The PDK used here is ASAP7 with modified .lib files: the timing, capacitance and power values were changed, while the .lef, .gds and wire RC files are unchanged. All results below are for the modified .lib, and differ from what the original PDK gives.

**src/rtl/lbus_arbiter.sv**
```systemverilog
// -----------------------------------------------------------------------------
// lbus_arbiter
//
// Two-port round-robin arbiter and sequencer for the single-master local bus
// in front of the 8x8-bit register map. The register map double-flop
// synchronises rd_en/wr_en and commits writes on the synchronised rising edge
// of wr_en. Each access therefore holds its enable for ACCESS_CYCLES, then
// keeps address/data stable for GAP_CYCLES with the enable low. This gives
// back-to-back writes distinct edges and keeps the address valid while the
// delayed write commits.
//
// Parameters:
//   ACCESS_CYCLES  enable-high window, legal 3..15
//   GAP_CYCLES     enable-low recovery window, legal 2..15
//
// Ports:
//   clk, rst_n           clock, asynchronous active-low reset
//   req0/req1            request, held high until the matching ack
//   we0/we1              1 = write, 0 = read (stable while req high)
//   addr0/addr1 [23:0]   byte address (stable while req high)
//   wdata0/wdata1 [7:0]  write data (stable while req high)
//   ack0/ack1            one-cycle completion pulse
//   req_rdata [7:0]      read data, valid with ack, held until next read
//   lbus_rd_en           read enable to register map
//   lbus_wr_en           write enable to register map
//   lbus_address [23:0]  bus address, changes only on a grant
//   lbus_wdata [7:0]     bus write data, changes only on a grant
//   lbus_rdata [7:0]     combinational read data from register map
//   state_dbg [1:0]      current FSM state (0 idle, 1 access, 2 recover)
//
// Handshake: a requester raises reqN with weN/addrN/wdataN stable and keeps
// them until ackN. ackN pulses for one cycle in the first recover cycle. A req
// still high when IDLE is re-entered counts as a new request. A req dropped
// early does not cancel the transaction in flight.
// -----------------------------------------------------------------------------
module lbus_arbiter #(
    parameter int unsigned ACCESS_CYCLES = 4,
    parameter int unsigned GAP_CYCLES    = 2
) (
    input  logic        clk,
    input  logic        rst_n,
    input  logic        req0,
    input  logic        req1,
    input  logic        we0,
    input  logic        we1,
    input  logic [23:0] addr0,
    input  logic [23:0] addr1,
    input  logic [7:0]  wdata0,
    input  logic [7:0]  wdata1,
    output logic        ack0,
    output logic        ack1,
    output logic [7:0]  req_rdata,
    output logic        lbus_rd_en,
    output logic        lbus_wr_en,
    output logic [23:0] lbus_address,
    output logic [7:0]  lbus_wdata,
    input  logic [7:0]  lbus_rdata,
    output logic [1:0]  state_dbg
);

    typedef enum logic [1:0] {
        S_IDLE    = 2'd0,
        S_ACCESS  = 2'd1,
        S_RECOVER = 2'd2
    } state_t;

    localparam logic [3:0] ACC_LOAD = 4'(ACCESS_CYCLES - 1);
    localparam logic [3:0] GAP_LOAD = 4'(GAP_CYCLES - 1);

    state_t     state;
    logic [3:0] cnt;
    logic       last_grant;
    logic       cur_id;
    logic       cur_we;

    // Winner selection. On a tie, the port that was not served last wins.
    logic        grant_valid;
    logic        grant_id;
    logic        grant_we;
    logic [23:0] grant_addr;
    logic [7:0]  grant_wdata;

    always_comb begin
        grant_valid = req0 | req1;
        grant_id    = 1'b0;
        if (req0 && req1) begin
            grant_id = ~last_grant;
        end else if (req1) begin
            grant_id = 1'b1;
        end
        grant_we    = grant_id ? we1    : we0;
        grant_addr  = grant_id ? addr1  : addr0;
        grant_wdata = grant_id ? wdata1 : wdata0;
    end

    always_ff @(posedge clk or negedge rst_n) begin
        if (!rst_n) begin
            state        <= S_IDLE;
            cnt          <= 4'd0;
            last_grant   <= 1'b1;
            cur_id       <= 1'b0;
            cur_we       <= 1'b0;
            ack0         <= 1'b0;
            ack1         <= 1'b0;
            req_rdata    <= 8'h00;
            lbus_rd_en   <= 1'b0;
            lbus_wr_en   <= 1'b0;
            lbus_address <= 24'h000000;
            lbus_wdata   <= 8'h00;
        end else begin
            ack0 <= 1'b0;
            ack1 <= 1'b0;
            case (state)
                S_IDLE: begin
                    if (grant_valid) begin
                        cur_id       <= grant_id;
                        last_grant   <= grant_id;
                        cur_we       <= grant_we;
                        lbus_address <= grant_addr;
                        lbus_wdata   <= grant_wdata;
                        lbus_wr_en   <= grant_we;
                        lbus_rd_en   <= ~grant_we;
                        cnt          <= ACC_LOAD;
                        state        <= S_ACCESS;
                    end
                end
                S_ACCESS: begin
                    if (cnt == 4'd0) begin
                        // Final enable cycle: the read path has had the whole
                        // window to settle, so capture here.
                        if (!cur_we) begin
                            req_rdata <= lbus_rdata;
                        end
                        lbus_wr_en <= 1'b0;
                        lbus_rd_en <= 1'b0;
                        ack0       <= ~cur_id;
                        ack1       <= cur_id;
                        cnt        <= GAP_LOAD;
                        state      <= S_RECOVER;
                    end else begin
                        cnt <= cnt - 4'd1;
                    end
                end
                S_RECOVER: begin
                    // Address/data stay put: the synchronised write edge
                    // lands in this window.
                    if (cnt == 4'd0) begin
                        state <= S_IDLE;
                    end else begin
                        cnt <= cnt - 4'd1;
                    end
                end
                default: begin
                    state <= S_IDLE;
                end
            endcase
        end
    end

    assign state_dbg = state;

endmodule

```
**config.mk**
```make
export PLATFORM = asap7
export DESIGN_NAME = lbus_arbiter
export DESIGN_NICKNAME = d
export VERILOG_FILES = /design/src/rtl/lbus_arbiter.sv
export SDC_FILE = /design/constraint.sdc
export NUM_CORES = 1
export LEC_CHECK = 0
export ABC_CLOCK_PERIOD_IN_PS = 1730
export BUFFER_PORTS_ARGS = -buffer_cell BUFx2_ASAP7_75t_R
export CORE_ASPECT_RATIO = 1.4
export CORE_UTILIZATION = 55
export CORNER = WC
export CTS_CLUSTER_DIAMETER = 20
export DETAILED_ROUTE_END_ITERATION = 8
export PLACE_DENSITY = 0.84
export REMOVE_ABC_BUFFERS = 1
export SYNTH_ARGS = -nofsm -noshare
export SYNTH_HDL_FRONTEND = slang
export SYNTH_SLANG_ARGS = --single-unit
export TNS_END_PERCENT = 20
export WC_NLDM_LIB_FILES = /design/modified/asap7sc7p5t_AO_RVT_SS_nldm_211120.lib /design/modified/asap7sc7p5t_INVBUF_RVT_SS_nldm_220122.lib /design/modified/asap7sc7p5t_OA_RVT_SS_nldm_211120.lib /design/modified/asap7sc7p5t_SIMPLE_RVT_SS_nldm_211120.lib /design/modified/asap7sc7p5t_SEQ_RVT_SS_nldm_220123.lib
```
**constraint.sdc**
```tcl
# times in ps, capacitances in fF
create_clock -name clk -period 1730 [get_ports clk]
set_clock_uncertainty 20 [all_clocks]
set_input_delay 259.5 -clock clk [delete_from_list [all_inputs] [get_ports clk]]
set_output_delay 259.5 -clock clk [all_outputs]
set_load 2 [all_outputs]
```
**asap7_excerpts/config.mk**
```make
# Excerpt of asap7/config.mk
# The design's config.mk overrides what is set with ?=.
export DONT_USE_CELLS          = *x1p*_ASAP7* *xp*_ASAP7*
export DONT_USE_CELLS          += SDF* ICG*
export MIN_ROUTING_LAYER       ?= M2
export MIN_CLK_ROUTING_LAYER   ?= M4
export MAX_ROUTING_LAYER       ?= M7
```
**asap7_excerpts/tech.lef**
```lef
# Excerpt of asap7/lef/asap7_tech_1x_201209.lef
LAYER M2
  TYPE ROUTING ;
  DIRECTION HORIZONTAL ;
  WIDTH 0.018 ;
  PITCH 0.045 0.036 ;
END M2
LAYER M3
  TYPE ROUTING ;
  DIRECTION VERTICAL ;
  PITCH 0.036 ;
  WIDTH 0.018 ;
END M3
LAYER M4
  TYPE ROUTING ;
  DIRECTION HORIZONTAL ;
  PITCH 0.048 ;
  WIDTH 0.024 ;
END M4
LAYER M5
  TYPE ROUTING ;
  DIRECTION VERTICAL ;
  PITCH 0.048 ;
  WIDTH 0.024 ;
END M5
LAYER M6
  TYPE ROUTING ;
  DIRECTION HORIZONTAL ;
  PITCH 0.064 ;
  WIDTH 0.032 ;
END M6
LAYER M7
  TYPE ROUTING ;
  DIRECTION VERTICAL ;
  PITCH 0.064 ;
  WIDTH 0.032 ;
  TYPE ROUTING ;
  DIRECTION VERTICAL ;
END M7
# Excerpt of asap7/lef/asap7sc7p5t_28_R_1x_220121a.lef
SITE asap7sc7p5t
  CLASS CORE ;
  SIZE 0.054 BY 0.270 ;
END asap7sc7p5t
```
**asap7_excerpts/setRC.tcl**
```tcl
# Excerpt of asap7/setRC.tcl
# Resistance in kohm and capacitance in fF, per um of wire. Final timing uses extracted values instead.
set_layer_rc -layer M2 -resistance 4.62311E-02 -capacitance 1.84542E-01
set_layer_rc -layer M3 -resistance 3.63251E-02 -capacitance 1.53955E-01
set_layer_rc -layer M4 -resistance 2.03083E-02 -capacitance 1.89434E-01
set_layer_rc -layer M5 -resistance 1.93005E-02 -capacitance 1.71593E-01
set_layer_rc -layer M6 -resistance 1.18619E-02 -capacitance 1.76146E-01
set_layer_rc -layer M7 -resistance 1.25311E-02 -capacitance 1.47030E-01
set_wire_rc -signal -resistance 3.23151E-02 -capacitance 1.73323E-01
set_wire_rc -clock -resistance 5.13971E-02 -capacitance 1.44549E-01
```
**asap7_excerpts/modified/cells.lib**
```liberty
/* modified .lib (not the original values) */
/* Excerpt of the modified library that the flow read. Cells: for some kinds of gate, the type with
   the most total area after synthesis. It also covers part of the worst setup path after synthesis.
   Delay tables are given for some arcs of that path, cut to the rows and columns near its slews and
   loads. Of an arc's conditions, only those that set its delay on the path are kept. The other
   tables are samples, cut to their first index points. All files have the units and conditions of
   the first. Other cells, attributes and tables are omitted. */
/* /design/modified/asap7sc7p5t_AO_RVT_SS_nldm_211120.lib (modified) */
library (asap7sc7p5t_AO_RVT_SS_nldm_211120) {
  delay_model : table_lookup;
  capacitive_load_unit (1,ff);
  leakage_power_unit : "1pW";
  time_unit : "1ps";
  voltage_unit : "1V";
  input_threshold_pct_fall : 50;
  input_threshold_pct_rise : 50;
  nom_voltage : 0.63;
  output_threshold_pct_fall : 50;
  output_threshold_pct_rise : 50;
  slew_lower_threshold_pct_fall : 10;
  slew_lower_threshold_pct_rise : 10;
  slew_upper_threshold_pct_fall : 90;
  slew_upper_threshold_pct_rise : 90;
  lu_table_template (delay_template_7x7_x1) {
    variable_1 : input_net_transition;
    variable_2 : total_output_net_capacitance;
  }
  power_lut_template (power_template_7x7_x1) {
    variable_1 : input_transition_time;
    variable_2 : total_output_net_capacitance;
  }
  cell (AO32x1_ASAP7_75t_R) {
    area : 0.11664;
    pin (Y) {
      direction : output;
      function : "(A1 * A2 * A3) + (B1 * B2)";
      timing () {
        related_pin : "B1";
        timing_sense : positive_unate;
        timing_type : combinational;
        when : "(A1 * A2 * !A3 * B2)";
        cell_rise (delay_template_7x7_x1) {
          index_1 ("20, 40, 80");
          index_2 ("0.72, 1.44");
          values ( \
            "74.6745, 86.7828", \
            "87.3467, 99.4394", \
            "107.981, 120.567" \
          );
        }
      }
    }
    pin (A1) {
      direction : input;
      capacitance : 0.42028;
    }
    pin (A2) {
      direction : input;
      capacitance : 0.344569;
    }
    pin (A3) {
      direction : input;
      capacitance : 0.388039;
    }
    pin (B1) {
      direction : input;
      capacitance : 0.373853;
    }
    pin (B2) {
      direction : input;
      capacitance : 0.335785;
    }
  }
  cell (AOI211x1_ASAP7_75t_R) {
    area : 0.17496;
    leakage_power () {
      value : 1473.67;
    }
    pin (Y) {
      direction : output;
      function : "(!A1 * !B * !C) + (!A2 * !B * !C)";
      internal_power () {
        related_pin : "C";
        when : "(!A1 * !A2 * !B)";
        rise_power (power_template_7x7_x1) {
          index_1 ("5, 10, 20");
          index_2 ("0.72, 1.44, 2.88");
          values ( \
            "0.291559, 0.294682, 0.296966", \
            "0.285488, 0.288973, 0.293106", \
            "0.27902, 0.281741, 0.286992" \
          );
        }
      }
    }
    pin (A1) {
      direction : input;
      capacitance : 0.684658;
    }
    pin (A2) {
      direction : input;
      capacitance : 0.758576;
    }
    pin (B) {
      direction : input;
      capacitance : 0.738104;
    }
    pin (C) {
      direction : input;
      capacitance : 0.813968;
    }
  }
}
/* /design/modified/asap7sc7p5t_INVBUF_RVT_SS_nldm_220122.lib (modified) */
library (asap7sc7p5t_INVBUF_RVT_SS_nldm_211120) {
  lu_table_template (delay_template_7x7_x1) {
    variable_1 : input_net_transition;
    variable_2 : total_output_net_capacitance;
  }
  cell (BUFx2_ASAP7_75t_R) {
    area : 0.0729;
    pin (Y) {
      direction : output;
      function : "A";
      timing () {
        related_pin : "A";
        timing_sense : positive_unate;
        timing_type : combinational;
        cell_rise (delay_template_7x7_x1) {
          index_1 ("20, 40, 80");
          index_2 ("1.44, 2.88");
          values ( \
            "57.1033, 67.1755", \
            "70.1008, 80.2122", \
            "89.5666, 99.9627" \
          );
        }
      }
    }
    pin (A) {
      direction : input;
      capacitance : 0.57741;
    }
  }
  cell (BUFx3_ASAP7_75t_R) {
    area : 0.08748;
    leakage_power () {
      value : 5459.68;
    }
    pin (Y) {
      direction : output;
      function : "A";
      timing () {
        related_pin : "A";
        timing_sense : positive_unate;
        timing_type : combinational;
        cell_rise (delay_template_7x7_x1) {
          index_1 ("40, 80");
          index_2 ("5.76, 11.52");
          values ( \
            "84.5945, 108.736", \
            "103.759, 128.085" \
          );
        }
      }
    }
    pin (A) {
      direction : input;
      capacitance : 0.669986;
    }
  }
  cell (INVx1_ASAP7_75t_R) {
    area : 0.04374;
    leakage_power () {
      value : 1272.88;
    }
    pin (Y) {
      direction : output;
      function : "!A";
      timing () {
        related_pin : "A";
        timing_sense : negative_unate;
        timing_type : combinational;
        cell_rise (delay_template_7x7_x1) {
          index_1 ("5, 10, 20");
          index_2 ("0.72, 1.44, 2.88");
          values ( \
            "12.2213, 17.9867, 29.3708", \
            "14.3978, 20.2029, 31.6001", \
            "18.7083, 24.6354, 36.0582" \
          );
        }
      }
    }
    pin (A) {
      direction : input;
      capacitance : 0.526677;
    }
  }
}
/* /design/modified/asap7sc7p5t_OA_RVT_SS_nldm_211120.lib (modified) */
library (asap7sc7p5t_OA_RVT_SS_nldm_211120) {
  lu_table_template (delay_template_7x7_x1) {
    variable_1 : input_net_transition;
    variable_2 : total_output_net_capacitance;
  }
  power_lut_template (power_template_7x7_x1) {
    variable_1 : input_transition_time;
    variable_2 : total_output_net_capacitance;
  }
  cell (OA211x2_ASAP7_75t_R) {
    area : 0.11664;
    leakage_power () {
      value : 2850.79;
    }
    pin (Y) {
      direction : output;
      function : "(A1 * B * C) + (A2 * B * C)";
      timing () {
        related_pin : "A1";
        timing_sense : positive_unate;
        timing_type : combinational;
        cell_rise (delay_template_7x7_x1) {
          index_1 ("5, 10");
          index_2 ("1.44, 2.88");
          values ( \
            "41.6173, 48.7942", \
            "43.1435, 50.3029" \
          );
        }
      }
      internal_power () {
        related_pin : "C";
        when : "(!A1 * A2 * B)";
        rise_power (power_template_7x7_x1) {
          index_1 ("5, 10, 20");
          index_2 ("1.44, 2.88");
          values ( \
            "0.230726, 0.236773", \
            "0.229642, 0.235706", \
            "0.227731, 0.234277" \
          );
        }
      }
    }
    pin (A1) {
      direction : input;
      capacitance : 0.515871;
    }
    pin (A2) {
      direction : input;
      capacitance : 0.548799;
    }
    pin (B) {
      direction : input;
      capacitance : 0.416034;
    }
    pin (C) {
      direction : input;
      capacitance : 0.427678;
    }
  }
}
/* /design/modified/asap7sc7p5t_SIMPLE_RVT_SS_nldm_211120.lib (modified) */
library (asap7sc7p5t_SIMPLE_RVT_SS_nldm_211120) {
  lu_table_template (delay_template_7x7_x1) {
    variable_1 : input_net_transition;
    variable_2 : total_output_net_capacitance;
  }
  cell (AND3x1_ASAP7_75t_R) {
    area : 0.08748;
    leakage_power () {
      value : 2035.53;
    }
    pin (Y) {
      direction : output;
      function : "(A * B * C)";
      timing () {
        related_pin : "A";
        timing_sense : positive_unate;
        timing_type : combinational;
        cell_rise (delay_template_7x7_x1) {
          index_1 ("5, 10, 20");
          index_2 ("0.72, 1.44");
          values ( \
            "58.9007, 69.6155", \
            "61.124, 71.7757", \
            "66.2203, 76.9034" \
          );
        }
      }
    }
    pin (A) {
      direction : input;
      capacitance : 0.592561;
    }
    pin (B) {
      direction : input;
      capacitance : 0.552024;
    }
    pin (C) {
      direction : input;
      capacitance : 0.55117;
    }
  }
  cell (NAND2x1_ASAP7_75t_R) {
    area : 0.08748;
    leakage_power () {
      value : 1693.03;
    }
    pin (Y) {
      direction : output;
      function : "(!A) + (!B)";
    }
    pin (A) {
      direction : input;
      capacitance : 0.869405;
    }
    pin (B) {
      direction : input;
      capacitance : 0.868977;
    }
  }
  cell (NAND3x2_ASAP7_75t_R) {
    area : 0.2916;
    pin (Y) {
      direction : output;
      function : "(!A) + (!B) + (!C)";
      timing () {
        related_pin : "C";
        timing_sense : negative_unate;
        timing_type : combinational;
        cell_rise (delay_template_7x7_x1) {
          index_1 ("20, 40");
          index_2 ("1.44, 2.88");
          values ( \
            "35.5721, 42.4988", \
            "45.8447, 52.595" \
          );
        }
      }
    }
    pin (A) {
      direction : input;
      capacitance : 2.31921;
    }
    pin (B) {
      direction : input;
      capacitance : 2.26471;
    }
    pin (C) {
      direction : input;
      capacitance : 2.07389;
    }
  }
  cell (NOR2x1_ASAP7_75t_R) {
    area : 0.08748;
    leakage_power () {
      value : 1203.75;
    }
    pin (Y) {
      direction : output;
      function : "(!A * !B)";
      timing () {
        related_pin : "A";
        timing_sense : negative_unate;
        timing_type : combinational;
        cell_rise (delay_template_7x7_x1) {
          index_1 ("5, 10");
          index_2 ("0.72, 1.44, 2.88");
          values ( \
            "27.1922, 36.2599, 54.1973", \
            "30.3748, 39.5097, 57.5209" \
          );
        }
      }
    }
    pin (A) {
      direction : input;
      capacitance : 1.06243;
    }
    pin (B) {
      direction : input;
      capacitance : 1.07989;
    }
  }
  cell (OR2x2_ASAP7_75t_R) {
    area : 0.08748;
    leakage_power () {
      value : 2062.35;
    }
    pin (Y) {
      direction : output;
      function : "(A) + (B)";
      timing () {
        related_pin : "B";
        timing_sense : positive_unate;
        timing_type : combinational;
        cell_fall (delay_template_7x7_x1) {
          index_1 ("20, 40, 80");
          index_2 ("2.88, 5.76, 11.52");
          values ( \
            "47.1112, 56.3254, 72.4684", \
            "53.7451, 62.9105, 78.9651", \
            "64.5817, 74.0476, 90.289" \
          );
        }
      }
    }
    pin (A) {
      direction : input;
      capacitance : 0.534528;
    }
    pin (B) {
      direction : input;
      capacitance : 0.550108;
    }
  }
  cell (TIEHIx1_ASAP7_75t_R) {
    area : 0.04374;
    leakage_power () {
      value : 1.23009;
    }
    pin (H) {
      direction : output;
      function : "1";
    }
  }
  cell (XNOR2x2_ASAP7_75t_R) {
    area : 0.16038;
    leakage_power () {
      value : 4591.94;
    }
    pin (Y) {
      direction : output;
      function : "(A * B) + (!A * !B)";
      timing () {
        related_pin : "A";
        timing_sense : positive_unate;
        timing_type : combinational;
        when : "B";
        cell_rise (delay_template_7x7_x1) {
          index_1 ("5, 10, 20");
          index_2 ("1.44, 2.88, 5.76");
          values ( \
            "33.8372, 40.0819, 50.8716", \
            "35.2415, 41.4883, 52.2791", \
            "38.0092, 44.2446, 55.0387" \
          );
        }
      }
    }
    pin (A) {
      direction : input;
      capacitance : 0.875125;
    }
    pin (B) {
      direction : input;
      capacitance : 0.833027;
    }
  }
}
/* /design/modified/asap7sc7p5t_SEQ_RVT_SS_nldm_220123.lib (modified) */
library (asap7sc7p5t_SEQ_RVT_SS_nldm_220123) {
  lu_table_template (delay_template_7x7) {
    variable_1 : input_net_transition;
    variable_2 : total_output_net_capacitance;
  }
  power_lut_template (passive_power_template_7x1) {
    variable_1 : input_transition_time;
  }
  cell (DFFASRHQNx1_ASAP7_75t_R) {
    area : 0.37908;
    leakage_power () {
      value : 6246.85;
    }
    pin (QN) {
      direction : output;
      function : "IQN";
      timing () {
        related_pin : "CLK";
        timing_sense : non_unate;
        timing_type : rising_edge;
        cell_rise (delay_template_7x7) {
          index_1 ("5, 10");
          index_2 ("0.72, 1.44, 2.88");
          values ( \
            "131.215, 145.363, 168.822", \
            "134.42, 148.594, 172.046" \
          );
        }
      }
    }
    pin (CLK) {
      direction : input;
      capacitance : 0.460021;
      internal_power () {
        when : "(!D * !RESETN * !SETN * !QN)";
        rise_power (passive_power_template_7x1) {
          index_1 ("5, 10, 20");
          values ( \
            "0.241986, 0.240193, 0.237355" \
          );
        }
      }
    }
    pin (D) {
      direction : input;
      capacitance : 0.55948;
    }
    pin (RESETN) {
      direction : input;
      capacitance : 0.746267;
    }
    pin (SETN) {
      direction : input;
      capacitance : 1.08799;
    }
    ff (IQN,IQNN) {
      clear : "!SETN";
      clocked_on : "CLK";
      next_state : "!D";
      preset : "!RESETN";
    }
  }
}
```
# results with the modified .lib
# --- Yosys cells after proc, flatten, opt, wreduce, memory -nomap -nowiden ---
# Index checks and enable logic that the tools add are counted.
classes:
  addsub: 1
  eq_ne: 6
  n_mux: 22
  bitwise: 5
  reduce_logical: 10
ops:
  columns: ["op", "count"]
  rows:
  - ["$mux 24", 1]
  - ["$mux 4", 3]
  - ["$pmux 4 s3", 1]
  - ["$reduce_and 3->1", 4]
  - ["$mux 1", 10]
  - ["$mux 8", 1]
  - ["$ne 2x2->1 const B", 4]
  - ["$mux 2", 3]
  - ["$pmux 2 s3", 1]
  - ["$logic_not 4->1", 1]
  - ["$not 1->1", 4]
  - ["$pmux 1 s2", 2]
  - ["$sub 4x1->4 const B", 1]
  - ["$reduce_bool 3->1", 1]
  - ["$eq 2x1->1 const B", 1]
  - ["$eq 2x2->1 const B", 1]
  - ["$logic_not 2->1", 1]
  - ["$reduce_and 2->1", 1]
  - ["$reduce_bool 2->1", 1]
  - ["$logic_and 1x1->1", 1]
  - ["$or 1x1->1", 1]
totals:
  register_bits: 53
  in_bits: 78
  out_inout_bits: 46
  elab_cells: 56

# --- Logic depth before layout (Yosys ltp) ---
logic_depth:
  depth_word: 6
  depth_mapped: 6
  depth_no_buf: 4

# --- Worst setup path after synthesis ---
# OpenSTA, ideal clock, no wires.
synth_timing:
  path_kind: "input port to flip-flop"
  startpoint: "input req1"
  endpoint: "register cur_id"
  setup_time_ps: 64.0
  arrival_ps: 704.1
  required_time_ps: 1646.0
  slack_ps: 941.9
  stages: 6
  n_path_buf: 3
  cell_sequence: "BUFx3 OR2x2 NAND3x2 BUFx3 AO32x1 BUFx2"
synth_between:
  elab_chain_len: 2
  word_cells_on_any_way: 5
  classes_between: "mux: 2; bitwise: 1; reduce/logical: 2"
synth_lines:
  columns: ["item", "line_no", "source"]
  rows:
  - ["start, declared", "43", "input logic req1,"]
  - ["$mux 1, or another cell as far along", "88", "end else if (req1) begin"]
  - ["$mux 1 or $reduce_and 2->1 (tied branches)", null, null]
  - ["end signal, assigned", "116", "cur_id <= grant_id;"]
  - ["end, declared", "73", "logic cur_id;"]
# Parallel ways exist; a longest one is shown, timed or not.
# A chain may end at the register's enable or synchronous reset.

# --- Worst setup path in the final report ---
layout_timing:
  startpoint: "register state[0], in the netlist state_dbg[0]"
  endpoint: "register lbus_address[17]"
layout_between:
  elab_chain_len: 2
layout_lines:
  columns: ["item", "line_no", "source"]
  rows:
  - ["start, declared", "70", "state_t state;"]
  - ["start signal, assigned", "98", "state <= S_IDLE;"]
  - ["start signal, assigned", "124", "state <= S_ACCESS;"]
  - ["start signal, assigned", "139", "state <= S_RECOVER;"]
  - ["$logic_not 2->1", "113", "case (state)"]
  - ["$reduce_and 2->1 (no line)", null, null]
  - ["end signal, assigned", "119", "lbus_address <= grant_addr;"]
  - ["end, declared", "55", "output logic [23:0] lbus_address,"]
# Every way passes these cells.

# --- The excerpt's cells in the synthesized netlist ---
synth_cell_usage:
  columns: ["lib_cell", "count", "total_area_um2"]
  rows:
  - ["DFFASRHQNx1", 53, 20.091]
  - ["AOI211x1", 32, 5.599]
  - ["OA211x2", 35, 4.082]
  - ["INVx1", 53, 2.318]
  - ["BUFx3", 13, 1.137]
  - ["AND3x1", 10, 0.875]
  - ["BUFx2", 12, 0.875]
  - ["NAND2x1", 7, 0.612]
  - ["NAND3x2", 1, 0.292]
  - ["OR2x2", 3, 0.262]
  - ["AO32x1", 2, 0.233]
  - ["XNOR2x2", 1, 0.160]
  - ["NOR2x1", 1, 0.087]
  - ["TIEHIx1", 1, 0.044]
  - ["types not in the excerpt (16)", 66, 7.552]
  - ["total", 290, 44.221]

# --- Slew, load and delay along the worst setup path after synthesis ---
# OpenSTA, ideal clock, no wires.
synth_path_start:
  path_kind: "input port to flip-flop"
  port_arrival_ps: 259.5
synth_path_arcs:
  columns: ["lib_cell", "arc", "edge_in_out", "in_slew_ps", "fanout", "output_load_fF", "arc_delay_ps"]
  rows:
  - ["BUFx3", "A to Y", "fall to fall", 0.0, 10, 5.81, 61.7]
  - ["OR2x2", "B to Y", "fall to fall", 50.8, 3, 3.13, 57.5]
  - ["NAND3x2", "C to Y", "fall to rise", 28.5, 4, 2.68, 45.8]
  - ["BUFx3", "A to Y", "rise to rise", 78.0, 10, 7.18, 108.8]
  - ["AO32x1", "B1 to Y", "rise to rise", 79.1, 1, 0.58, 105.0]
  - ["BUFx2", "A to Y", "rise to rise", 43.7, 1, 0.56, 65.7]
synth_capture:
  arrival_ps: 704.1
  required_time_ps: 1646.0
  slack_ps: 941.9

# results with the modified .lib
==> results.rst <==
.. list-table::
   :header-rows: 1

   * - Metric
     - Value
   * - Clock tree from TritonCTS
     - built
   * - Starting density of the core
     - a little under three fifths
   * - Routed via count
     - 3413
   * - Area of all sequential standard cells
     - 20.1 um2
   * - Final Util
     - 73.9%
   * - Cell class contributing the biggest share of worst-path delay
     - flip-flops
   * - Final routed wire length divided by cell count
     - 1.79 um
   * - Highest cell delay on the worst timing path
     - between 300 and 400 ps
   * - Largest net degree at the start of global routing
     - 39
   * - Post-synthesis instance total
     - just under 300
   * - HPWL after detailed placement
     - 747 um
   * - Path class of the lowest-slack min-delay path
     - input port to asynchronous set/reset pin
   * - Commonest non-fill, non-tap cell in the layout
     - BUFx2
   * - Total wirelength of the detailed-routed design
     - 948 um
   * - Peak fanout along the critical path
     - 22
   * - Vias/cell
     - 6.45
   * - DRC Markers
     - 0
   * - Worst slack on hold paths
     - between 20 and 30 ps
   * - Normalized max-slew margin
     - between 10% and 20%
   * - Overall Global Routing Usage
     - 9.97%
   * - Commonest cells after routing, fill and taps aside
     - 132 x BUFx2, 53 x DFFASRHQNx1, 53 x TIEHIx1
   * - Remaining Overflow, GRT
     - 0
   * - Post CTS Setup Buffer Count
     - 0
   * - Synth warnings
     - 1
   * - Startpoint types
     - flip-flop
   * - Clock transition at path regs
     - 145 ps
   * - Outcome
     - finished clean
   * - CP Buf/Inv Count
     - 1
   * - Leakage power total
     - 0.764 uW
   * - Row count
     - 38
   * - Cell Pwr Density
     - 3100 nW/um2
   * - CP Cell Sequence
     - NAND3x2, BUFx2, AOI211x1, AOI21x1
   * - H-tree depth reported by CTS
     - 2
   * - Multi-input gate area
     - 19.4 um2
   * - Net count of the finished layout
     - 530
   * - Count of hold buffers inserted by post-cts repair
     - 0
   * - Worst Setup End Kind
     - flip-flop
   * - Floorplan die area
     - about 120 um2
   * - Tot Pwr
     - ~180 uW
   * - Number of distinct standard cells referenced by the synthesized netlist
     - 30
   * - Unrepaired setup endpoints after global routing
     - false
   * - Layout Area Growth over Synthesis
     - 28.8%
   * - Final Max Tran Viols
     - 0
   * - Share of synthesized area occupied by flip-flops and latches
     - 45.4%
   * - RePlAce Congestion
     - 0.551
   * - Final Cycle Share
     - between 50% and 60%
   * - Count of final setup violators
     - 0
   * - Initial DRC Count
     - 70
   * - Crit Path Class
     - flip-flop to flip-flop
   * - TritonCTS Buffers
     - 5
   * - Share of post-route cells with drive strength above 1
     - 43.7%
   * - Number of top-level design ports
     - 124
   * - Pre-antenna DRT Iters
     - 4
   * - PostCTS Resize Cnt
     - 0
   * - Root Buffer
     - BUFx2
   * - Number of buffers on the longest clock path
     - 2
   * - Maximum operating frequency
     - 0.984 GHz
   * - Total negative setup slack
     - 0 ps
   * - Fillers
     - 425
   * - Arrival time at the worst endpoint
     - 1127 ps
   * - Global-route wire length before repair
     - 1.56 mm
   * - Average instance area after synthesis
     - 0.152 um2
   * - Number of antenna-violating nets in the routed design
     - 0
   * - Port Buffers
     - 123
   * - Max IR drop VDD
     - ~0.00086 V
   * - Die outline width
     - 9.58 um
   * - Slowest cell on crit path
     - DFFASRHQNx1
   * - Number of sinks on the clock net
     - 53
   * - Die H
     - 12.6 um
   * - Cell area after synthesis
     - between 40 and 50 um2
   * - Worst endpoint required time
     - 1841 ps
   * - Clock latency of the later-clocked register in the worst-skew pair
     - roughly 190 ps
   * - Clock period minus final worst setup slack
     - 1016 ps
   * - Core footprint
     - 77.0 um2
   * - Number of hold violations in the final report
     - 0
   * - Vias in the first global route
     - around 3400
   * - Total of flip-flops plus latches after synthesis
     - 53
   * - Antenna cell count
     - 0
   * - Transition time at the pin with the least slew margin
     - 274 ps
   * - Max-Cap Viols
     - 0
[cell families after synthesis]
family | after synthesis | share of synthesized area, %
AND/OR/NAND/NOR | 33 | 7.68
flip-flops | 53 | 45.4
other | 1 | 0.0989
buffers and inverters | 81 | 10.6
XOR/XNOR | 1 | 0.363
AO/OA/AOI/OAI | 121 | 35.8
[cell type report]
class                      count  share of cell area (%)
sequential                    53                    35.3
tap                           76                    3.89
inverter                      54                    4.20
multi-input combinational    155                    34.1
tie                           53                    4.07
clock buffer                   8                    1.61
timing repair buffer         130                    16.9
[flip-flops by register name, summed over array words and instances, names as in the netlist, 2 cells and up]
| name | count |
|---|---|
| state_dbg | 2 |
| req_rdata | 8 |
| lbus_wdata | 8 |
| lbus_address | 24 |
| cnt | 4 |
[through the flow]
stage                     worst slack (ps)  cell area [um2]  instances
after floorplan                        658             44.2        315
after global placement                 534             56.0        521
after detailed placement               519             56.0        521
after CTS                              721             56.9        529
after global routing                   676             56.9        529
final                                  714             56.9        529
[power by group]
part           internal [uW]  switching [uW]
Sequential              54.9            10.5
Clock                   11.7            9.23
Combinational           51.2            37.9
Total                    118            57.6
[layer usage]
| layer | track usage (%) | routed length, um |
|---|---|---|
| M2 | 19.8 | 290 |
| M3 | 20.3 | 475 |
| M4 | 4.17 | 112 |
| M5 | 4.83 | 70 |
| M6 | 0 | 0 |
| M7 | 0 | 0 |
[path summary, 6_finish.rpt]
kind / start / endpoint / slack [ps] / cells past startpoint
setup / recovery: state_dbg[0] / lbus_address[17] / 714 / 4
hold / removal: rst_n / req_rdata[2] / 29 / 1
setup reg to reg: state_dbg[0] / lbus_address[17] / 714 / 4
hold reg to reg: lbus_rd_en / lbus_rd_en / 135 / 2
max in group asynchronous: rst_n / lbus_address[4] / 1363 / 2
min in group clk: wdata0[6] / lbus_wdata[6] / 93 / 3
[cell usage after synthesis, drive strengths merged]
cell,count,area share [%]
OA211,35,9.2
BUF,27,5.2
AO21,10,2.2
OAI21,3,0.79
AOI21,32,8.4
XNOR2,1,0.36
AND2,2,0.40
AND4,3,0.73
OA33,1,0.33
AO32,2,0.53
INV,54,5.4
AOI211,32,13
DFFASRHQN,53,45
NOR2,1,0.20
OA21,5,1.2
NAND2,8,1.7
NAND3,2,1.0
AND3,11,2.4
TIEHI,1,0.099
AO211,1,0.53
OR3,3,0.59
OR2,3,0.59
(Power assumes the default switching activity.)
